===== src/rtl/nor_vector_seq.sv =====
// nor_vector_seq: exhaustive tester for a 2-input NOR gate.
// Drives the four input vectors 00, 01, 10, 11 on a/b, holds each one for
// SETTLE_CYCLES cycles, samples y for one cycle and counts mismatches
// against ~(a | b).
// Optional feature macro: NOR_VECTOR_SEQ_FAIL_CAPTURE_EN. When it is defined,
// the block records the index and y value of the most recent mismatch.
// When it is undefined, fail_vec and fail_y are tied to 0.
module nor_vector_seq #(
  parameter int SETTLE_CYCLES = 9  // legal range 1..255
) (
  input  logic       clk,
  input  logic       reset_n,
  input  logic       start,
  output logic       a,
  output logic       b,
  input  logic       y,
  output logic       busy,
  output logic       done,
  output logic       pass,
  output logic [2:0] err_count,
  output logic [1:0] vec_idx,
  output logic [1:0] fail_vec,
  output logic       fail_y
);

  typedef enum logic [1:0] {
    IDLE   = 2'd0,
    SETTLE = 2'd1,
    SAMPLE = 2'd2,
    DONE   = 2'd3
  } state_t;

  // Final settle count; SETTLE ends on the edge where the counter holds this value.
  localparam logic [7:0] CNT_LAST = 8'(SETTLE_CYCLES - 1);

  state_t     state_r;
  state_t     state_s;
  logic [7:0] cnt_r;
  logic [7:0] cnt_s;
  logic [1:0] vec_r;
  logic [1:0] vec_s;
  logic [2:0] err_r;
  logic [2:0] err_s;
  logic       done_r;
  logic       done_s;
  logic       busy_r;
  logic       busy_s;
  logic       pass_r;
  logic       pass_s;
  logic       a_r;
  logic       b_r;
  logic       mismatch_s;

  // The gate output disagrees with the NOR of the vector currently applied.
  assign mismatch_s = (y != ~(a_r | b_r));

  // State register.
  always_ff @(posedge clk or negedge reset_n) begin
    if (!reset_n) begin
      state_r <= IDLE;
    end else begin
      state_r <= state_s;
    end
  end

  // Next-state logic and next values for the datapath registers.
  always_comb begin
    state_s = state_r;
    cnt_s   = cnt_r;
    vec_s   = vec_r;
    err_s   = err_r;
    done_s  = done_r;
    case (state_r)
      IDLE, DONE: begin
        if (start) begin
          state_s = SETTLE;
          cnt_s   = 8'd0;
          vec_s   = 2'd0;
          err_s   = 3'd0;
          done_s  = 1'b0;
        end else begin
          state_s = state_r;
        end
      end
      SETTLE: begin
        if (cnt_r == CNT_LAST) begin
          state_s = SAMPLE;
        end else begin
          cnt_s = cnt_r + 8'd1;
        end
      end
      SAMPLE: begin
        // At most four vectors can mismatch, so the 3-bit count never wraps.
        if (mismatch_s) begin
          err_s = err_r + 3'd1;
        end else begin
          err_s = err_r;
        end
        if (vec_r != 2'd3) begin
          vec_s   = vec_r + 2'd1;
          cnt_s   = 8'd0;
          state_s = SETTLE;
        end else begin
          state_s = DONE;
          done_s  = 1'b1;
        end
      end
      default: begin
        state_s = IDLE;
      end
    endcase
    busy_s = (state_s == SETTLE) || (state_s == SAMPLE);
    pass_s = done_s && (err_s == 3'd0);
  end

  // Datapath registers. a/b follow the vector index, which only moves on
  // start acceptance or on leaving SAMPLE, so a/b stay stable through SETTLE.
  always_ff @(posedge clk or negedge reset_n) begin
    if (!reset_n) begin
      cnt_r  <= 8'd0;
      vec_r  <= 2'd0;
      err_r  <= 3'd0;
      done_r <= 1'b0;
      busy_r <= 1'b0;
      pass_r <= 1'b0;
      a_r    <= 1'b0;
      b_r    <= 1'b0;
    end else begin
      cnt_r  <= cnt_s;
      vec_r  <= vec_s;
      err_r  <= err_s;
      done_r <= done_s;
      busy_r <= busy_s;
      pass_r <= pass_s;
      a_r    <= vec_s[1];
      b_r    <= vec_s[0];
    end
  end

  assign a         = a_r;
  assign b         = b_r;
  assign busy      = busy_r;
  assign done      = done_r;
  assign pass      = pass_r;
  assign err_count = err_r;
  assign vec_idx   = vec_r;

`ifdef NOR_VECTOR_SEQ_FAIL_CAPTURE_EN
  logic [1:0] fail_vec_r;
  logic       fail_y_r;
  logic       clear_s;
  logic       capture_s;

  assign clear_s   = ((state_r == IDLE) || (state_r == DONE)) && start;
  assign capture_s = (state_r == SAMPLE) && mismatch_s;

  // Most recent mismatch record, cleared whenever a new run is accepted.
  always_ff @(posedge clk or negedge reset_n) begin
    if (!reset_n) begin
      fail_vec_r <= 2'd0;
      fail_y_r   <= 1'b0;
    end else if (clear_s) begin
      fail_vec_r <= 2'd0;
      fail_y_r   <= 1'b0;
    end else if (capture_s) begin
      fail_vec_r <= vec_r;
      fail_y_r   <= y;
    end else begin
      fail_vec_r <= fail_vec_r;
      fail_y_r   <= fail_y_r;
    end
  end

  assign fail_vec = fail_vec_r;
  assign fail_y   = fail_y_r;
`else
  assign fail_vec = 2'b00;
  assign fail_y   = 1'b0;
`endif

endmodule


===== config.mk =====
export PLATFORM = ihp-sg13g2
export DESIGN_NAME = nor_vector_seq
export DESIGN_NICKNAME = d
export VERILOG_FILES = /design/src/rtl/nor_vector_seq.sv
export SDC_FILE = /design/constraint.sdc
export NUM_CORES = 1
export LEC_CHECK = 0
export BUFFER_PORTS_ARGS = -buffer_cell sg13g2_buf_2
export CORE_MARGIN = 20
export CORE_UTILIZATION = 35
export CTS_BUF_LIST = sg13g2_buf_16
export DETAILED_ROUTE_END_ITERATION = 10
export RECOVER_POWER = 100
export SLEW_MARGIN = 0
export SYNTH_ARGS = -nofsm -noshare
export SYNTH_HDL_FRONTEND = slang
export SYNTH_SLANG_ARGS = --single-unit
export TNS_END_PERCENT = 20

===== constraint.sdc =====
create_clock -name clk -period 2.1 [get_ports clk]
set_clock_uncertainty 0.15 [all_clocks]
set_input_delay 0.21 -clock clk [delete_from_list [all_inputs] [get_ports clk]]
set_output_delay 0.21 -clock clk [all_outputs]
set_load 0.02 [all_outputs]

Yosys cells after proc, flatten, opt, wreduce, memory -nomap -nowiden --
Index checks and enable logic that the tools add are counted.
Word-level totals: input port bits 4, bits in registers 20, output and inout bits 13, word-level logic and storage cells 48
Operators by class: add/subtract/negate cells 3, reductions and logical operators 6, multiplexer cells 17, bitwise operators 2, equality and inequality tests 11
Operators with widths (number):
- $mux 8 | 3
- $pmux 8 s3 | 1
- $mux 2 | 5
- $add 8x1->8 const B | 1
- $eq 8x4->1 const B | 1
- $ne 2x2->1 const B | 4
- $eq 2x2->1 const B | 3
- $mux 3 | 2
- $pmux 2 s3 | 1
- $pmux 3 s2 | 1
- $eq 2x1->1 const B | 2
- $pmux 2 s2 | 1
- $add 3x1->3 const B | 1
- $logic_not 3->1 | 1
- $reduce_and 3->1 | 1
- $add 2x1->2 const B | 1
- $logic_not 2->1 | 1
- $mux 1 | 2
- $pmux 1 s2 | 1
- $reduce_or 2->1 | 1
- $logic_and 1x1->1 | 1
- $logic_or 1x1->1 | 1
- $ne 1x1->1 | 1
- $not 1->1 | 1
- $or 1x1->1 | 1

Logic depth before layout (Yosys ltp) --
Gate-level depths: netlist of run 1.
depth after elaboration 7, mapped depth 7, gate-level depth less buffers 5

Worst setup path after synthesis of run 1 --
Ideal clock, no wire load.
path kind reg-to-reg, start reg vec_r[0], in the netlist vec_idx[0], end reg pass_r, in the netlist pass, stages on the path, launching flop included 6, clock period less this slack 1.181 ns, arrival time 0.896 ns, setup slack 0.919 ns, buffers on the path 0, data required time 1.814 ns, setup time 0.136 ns, cells stage by stage dfrbpq_1 > nor2_2 > xor2_1 > a21o_1 > nand3_1 > nor4_2
On the way: longest elaborated chain between the ends 4
Ends and longest elaborated chain:
- start, declared | line 40 | logic [1:0] vec_r;
- start signal, assigned | line 130 | vec_r <= vec_s;
- $ne 2x2->1 | line 99 | if (vec_r != 2'd3) begin
- $mux 1 | line 99
- $pmux 1 s2 | line 73 | case (state_r)
- $logic_and 1x1->1 | line 113 | pass_s = done_s && (err_s == 3'd0);
- net pass_s | line 49 | logic pass_s;
- end signal, assigned | line 134 | pass_r <= pass_s;
- end, declared | line 48 | logic pass_r;
The timed path passes the listed nets, and every way through them passes these cells. A chain may end at the register's enable or synchronous reset.

Worst setup path after layout of run 1 --
start reg state_r[1], end reg cnt_r[5]
On the way: longest elaborated chain between the ends 4, elaborated cells between the ends (all ways) 10, those cells by class eq/ne: 6; mux: 1; reduce/logical: 3
Ends and longest elaborated chain:
- start, declared | line 36 | state_t state_r;
- start signal, assigned | line 62 | state_r <= state_s;
- $eq 2x2->1 or $logic_not 2->1 (tied branches) | line 73
- $reduce_or 2->1 | line 73
- $ne 2x2->1 (no line)
- $reduce_and 3->1 (no line)
- end signal, assigned | line 129 | cnt_r <= cnt_s;
- end, declared | line 38 | logic [7:0] cnt_r;
Parallel ways exist; a longest one is shown, timed or not.

==> summary.txt, run 1 <==
Floorplanning
  – Top Ports: 17
  – Starting Density: 0.370
  – DIE AREA: 12400 um2
  – DIE HEIGHT: 111 um
  – Die X: 111 um
  – FP Rows: 18
  – # Taps: 0
  – Core area: 4830 um2

Critical path
  – Crit Path Max Fanout: 8
  – Cell at the slowest stage of the critical path: dfrbpq_1
  – Crit path launch type: register
  – Delay-heaviest family, CP: buffers and inverters
  – Worst EP arrival: 1180 ps
  – Worst Path Required: 1950 ps
  – Critical setup path kind: reg2reg
  – Crit. End Element: register
  – Slowest Stage Delay on Critical Path: 220 ps
  – WP buf/inv: 2
  – CP cell instances: buf_1 > or2_1 > and2_1 > a22oi_1 > buf_1 > o21ai_1 > o21ai_1

Place
  – HPWL Detailed: 2.18 mm
  – Inst Count DP: 131
  – Gpl congestion: 0.492
  – Port Buffers: 13
  – Post-placement setup slack: 787 ps

STA
  – Final worst setup slack: 773 ps
  – Final Hold Violating Endpoints: 0
  – Period utilisation layout: 0.632
  – Final worst path period need: 1330 ps
  – Final Slew Violations: 0
  – Max-fanout violation count: 0
  – Max-Slew Margin vs Limit: 0.897
  – RSZ-0062 raised after global routing: no
  – Fmax achieved: 754 MHz
  – Final TNS setup: 0 ps
  – Worst-Margin Slew: 259 ps
  – Final setup vio count: 0
  – Worst hold slack: 140 ps

GRT
  – Vias in the first global route: 837
  – Global-route wire length before repair: 4.76 mm
  – Largest net degree at the start of global routing: 9
  – Total Routing Usage GR: 0.0346
  – Remaining Overflow, GRT: 0
  – Initial antenna violation count: 0

CTS
  – Clk pin slew, worst setup/hold paths: 20 ps
  – CTS tree: done
  – Clk root buf: buf_16
  – CTS Sinks: 18
  – Htree depth: 2
  – Cts repair resizes: 0
  – Clock buffer depth: 2
  – Cts-stage hold buffer count: 0
  – Clk Latency, worst-skew pair: 130 ps
  – CTS buffer count: 5
  – Postcts setup bufs: 0

Job
  – Max cap viols: 0

Synth
  – Top_reg_cell synth: dfrbpq_1
  – Post-Synthesis Cells: 119
  – Cell area after synthesis: 1790 um2
  – Ranking of synthesized cells by area: dfrbpq_1, o21ai_1, nand2_1
  – Mean post-synth cell area: 15.0 um2
  – Post-synthesis register bit count: 18
  – Yosys top cell area share: 0.493
  – Unique cell type count in the Yosys netlist: 25
  – Sequential-to-total area share from yosys stat: 0.493
  – Yosys Warn Count: 1
  – Top-count cell post-synth: dfrbpq_1
  – Synth cell count leaders: dfrbpq_1, nand2_1, o21ai_1, nor2_1, nand3_1
  – Leading area contributor after synthesis: dfrbpq_1

Drt
  – Drc violations: 0
  – DRT iter0 DRCs: 28
  – Via density: 5.83
  – Drt pass-1 iters: 4
  – DRT antenna net count: 0
  – Routed WL per cell: 20.2 um
  – Via count: 805
  – Total Routed Length: 2.79 mm

Status
  – Outcome: finished, final reports clean

Finish
  – P&R area growth vs syn: 17.2%
  – Final Non-Filler Cells: 138
  – Nets: 142
  – Proportion of layout cells with a drive suffix above 1: 0.0580
  – Antenna Cells: 0

Pwr
  – Pwr Total: 1530 uW
  – Power Density: 730 nW/um2
  – Static Leakage: 0.182 uW
  – Peak supply drop: 0.00512 V

Min path
  – Worst hold path class: in2async
## worst register-to-register path: cells and delay by family (launching register included)
kind                   cells  stage delay, ps
buffers and inverters      2             330
AND/OR/NAND/NOR            2             210
flip-flops                 1             220
AO/OA/AOI/OAI              3             280
## placed cells by master (no fill, tap or decap), drive strengths merged, types with 4 or more instances in the layout
cell,count
inv,7
buf,24
a21o,4
a21oi,5
o21ai,14
nand2,16
nor2,12
nand3,10
and2,4
dfrbpq,18
nand2b,6
## cell type report
class	instances	area, um2
clock buffers	5	227
tie cells	3	21.8
multi-input cells	86	787
fillers	304	2740
inverters	5	27.2
flip-flops and latches	18	882
clock inverters	2	10.9
repair buffers	19	142
## power by group
group	internal (uW)	switching, uW	total (uW)
logic	141	218	360
registers	632	77.2	709
clock network	349	114	463
total	1120	410	1530
## stage by stage
stage          cell area, um2  utilization
2_1_floorplan            1800            -
3_3_place_gp             1890        0.392
3_5_place_dp             1890        0.392
4_1_cts                  2130        0.441
5_1_grt                  2100        0.434
6_report                 2100        0.434
## logic make-up after synthesis
family                    synth area share
AOI/OAI and AO/OA                    0.137
buffers and inverters               0.0548
xor gates and xnor gates            0.0243
DFF                                  0.493
and+or+nand+nor                      0.287
other                              0.00406
## final timing paths
path                                 start  endpoint  slack [ps]  cells past startpoint
worst max-delay path            state_r[1]  cnt_r[5]         770                      7
min in group clk                  cnt_r[4]  cnt_r[4]         170                      1
worst min register to register    cnt_r[4]  cnt_r[4]         170                      1
worst max register to register  state_r[1]  cnt_r[5]         770                      7
max in group asynchronous          reset_n  cnt_r[1]        1360                      2
worst min-delay path               reset_n  cnt_r[5]         140                      1
## sequential cells by signal (all words and copies together) (netlist names)
register / count
a: 1
busy: 1
state_r: 2
cnt_r: 8
done: 1
pass: 1
vec_idx: 1
err_count: 3
## layer usage
metal | GRT usage | vias up | wire, um
Metal2 | 0.0872 | 354 | 1530
Metal3 | 0.0553 | 6 | 1250
Metal5 | 0 | - | 0
Metal1 | - | 445 | -
Metal4 | 0 | 0 | 10
Power figures use the tool's default switching activity.
==> run 2: changes to the inputs <==
- clock period: 2.1 -> 1.1 ns (I/O delays scaled with it)
==> run 2 against run 1 <==
Against the previous run:
- the run now ends with setup timing unresolved
- largest power group unchanged
- routed wire length grew 17%
- global-route usage increased by 0.30 points
- first-iteration DRC count is 96% higher
- worst setup slack got worse by 830 ps
- final area grew 9.4%
- critical path type unchanged
- via count up 8.7%
- critical path depth fell by 2
- non-clock buffer count rose by 19
==> summary.txt, run 2 (synthesized netlist as in run 1, its figures left out) <==
STA
  – RSZ-0062 raised after global routing: yes
  – Final Slew Violations: 0 (unchanged)
  – Final worst path period need: 1150 ps (-174 ps)
  – Worst-Margin Slew: 225 ps (-33.5 ps)
  – Final Hold Violating Endpoints: 0 (unchanged)
  – Max-fanout violation count: 0 (unchanged)
  – Worst hold slack: 80.0 ps (-60.1 ps)
  – Final setup vio count: 1 (+1)
  – Max-Slew Margin vs Limit: 0.910 (+0.0134)
  – Fmax achieved: 867 MHz (+15%)
  – Final worst setup slack: -53.1 ps (-826 ps)
  – Period utilisation layout: 1.05 (+0.416)

Drt
  – DRT iter0 DRCs: 55 (+96%)
  – Drt pass-1 iters: 4 (unchanged)
  – Routed WL per cell: 20.7 um (+2.5%)
  – DRT antenna net count: 0 (unchanged)
  – Total Routed Length: 3.25 mm (+17%)
  – Via density: 5.57 (-4.5%)
  – Drc violations: 0 (unchanged)
  – Via count: 875 (+8.7%)

CTS
  – CTS Sinks: 18 (unchanged)
  – CTS tree: done
  – Clock buffer depth: 2 (unchanged)
  – Clk Latency, worst-skew pair: 130 ps (about the same)
  – Htree depth: 2 (unchanged)
  – Cts-stage hold buffer count: 0 (unchanged)
  – Clk root buf: buf_16
  – Clk pin slew, worst setup/hold paths: 20 ps (about the same)
  – CTS buffer count: 5 (unchanged)

Floorplanning
  – # Taps: 0 (unchanged)
  – FP Rows: 18 (unchanged)
  – Core area: 4830 um2 (unchanged)
  – Top Ports: 17 (unchanged)
  – Starting Density: 0.370 (unchanged)
  – DIE HEIGHT: 111 um (unchanged)
  – Die X: 111 um (unchanged)
  – DIE AREA: 12400 um2 (unchanged)

Min path
  – Worst hold path class: in2async

Finish
  – Fin util: 0.475 (+0.0409)
  – Biggest register: cnt_r
  – Proportion of layout cells with a drive suffix above 1: 0.140 (+0.0822)
  – Nets: 161 (+13%)
  – Post-layout instance area: 2300 um2 (+9.4%)
  – Most common cell after layout, fill and taps aside: buf_1
  – Antenna Cells: 0 (unchanged)
  – Max reg flops: 8 (unchanged)
  – P&R area growth vs syn: 28.3%
  – Commonest non-fill, non-tap cells in the layout: buf_1, nand2_1, o21ai_1, dfrbpq_1, nor2_1

Pwr
  – Sw Share: 0.272 (+0.00428)
  – Peak supply drop: 0.00792 V (+55%)
  – Power Density: 1360 nW/um2 (+86%)
  – Switching power: 849 uW (+110%)
  – Combinational power share: 0.292 (+0.057)
  – Sequential Power Share: 0.424 (-0.039)
  – P_int: 2280 uW (+100%)
  – Static Leakage: 0.170 uW (-6.3%)
  – Clock power frac: 0.284 (-0.018)

Place
  – HPWL Detailed: 2.54 mm (+17%)
  – Post-DP Area: 2040 um2 (+8.0%)
  – Gpl congestion: 0.472 (-4.0%)
  – Port Buffers: 13 (unchanged)
  – Post-placement setup slack: -55.9 ps (-843 ps)

Critical path
  – Crit. End Element: register
  – Critical setup path kind: reg2reg
  – Worst reg2reg path startpoint: a
  – CP startpoint: a
  – R2R setup slack: -50 ps (-830 ps)
  – Crit Path Max Fanout: 6 (-2)
  – R2r endpoint: pass
  – Reg2Reg Depth: 5 (-2)
  – Setup crit end: pass
  – Worst Path Required: 950 ps (-1000 ps)
  – Crit path launch type: register
  – Worst EP arrival: 1000 ps (-180 ps)

GRT
  – Global-route wire length before repair: 5.17 mm (+8.6%)
  – Initial antenna violation count: 0 (unchanged)
  – Total Routing Usage GR: 0.0376 (+0.00301)
  – Vias in the first global route: 879 (+5.0%)
  – Remaining Overflow, GRT: 0 (unchanged)
  – Largest net degree at the start of global routing: 9 (unchanged)

Status
  – Outcome: finished with violations
  – Failing checks: setup timing

Job
  – Max cap viols: 0 (unchanged)
## run 2: how the worst min path moves through the flow
stage	to	slack, ps	depth (start not counted)
6_report	cnt_r[2]	80	1
5_1_grt	cnt_r[2]	80	1
4_1_cts	cnt_r[2]	30	1
3_5_place_dp	cnt_r[7]	160	2
3_3_place_gp	cnt_r[7]	150	2
2_1_floorplan	busy	60	0
## run 2: timing repair
item / 4_1_cts / 5_1_grt
pin swaps: 5 / 2
setup buffers: 0 / 2
resized for setup: 3 / 4
endpoints found under the hold margin: 0 / 0
setup endpoints to repair: 9 / 12
## run 2: critical path, cell delays in order (launching register included)
cell	delay [ps]
dfrbpq_2	180
nor2_2	70
xor2_1	210
a21o_1	160
nand3_1	100
nor4_2	150
## run 2: layer usage
| layer | GRT usage | routed length (um) | share of wire |
|---|---|---|---|
| Metal2 | 0.103 | 1950 | 0.60 |
| Metal3 | 0.0541 | 1280 | 0.39 |
| Metal4 | 0 | 24 | 0.0074 |
| Metal5 | 0 | 0 | 0 |
## run 2: power groups by stage
stage | registers [uW] | logic, uW | clock network, uW
detailed placement | 1320 | 929 | 0
finish | 1320 | 914 | 887
floorplan | 1380 | 494 | 0
global placement | 1310 | 899 | 0
CTS | 1320 | 942 | 892
global route | 1340 | 1020 | 921
## run 2: cell type report
cell class,count,area [um2]
flip-flops and latches,18,889
fillers,299,2540
clock inverters,2,10.9
clock buffers,5,227
repair buffers,38,303
multi-input cells,86,815
tie cells,3,21.8
inverters,5,29.0
## run 2: metrics by stage
stage,total power (uW),TNS (ps),std cells
after floorplan,1880,-31.6,121
after global routing,3290,-643,157
after detailed placement,2250,-191,148
final,3130,-53.1,157
after CTS,3150,-88.0,155
after global placement,2210,-21.0,148
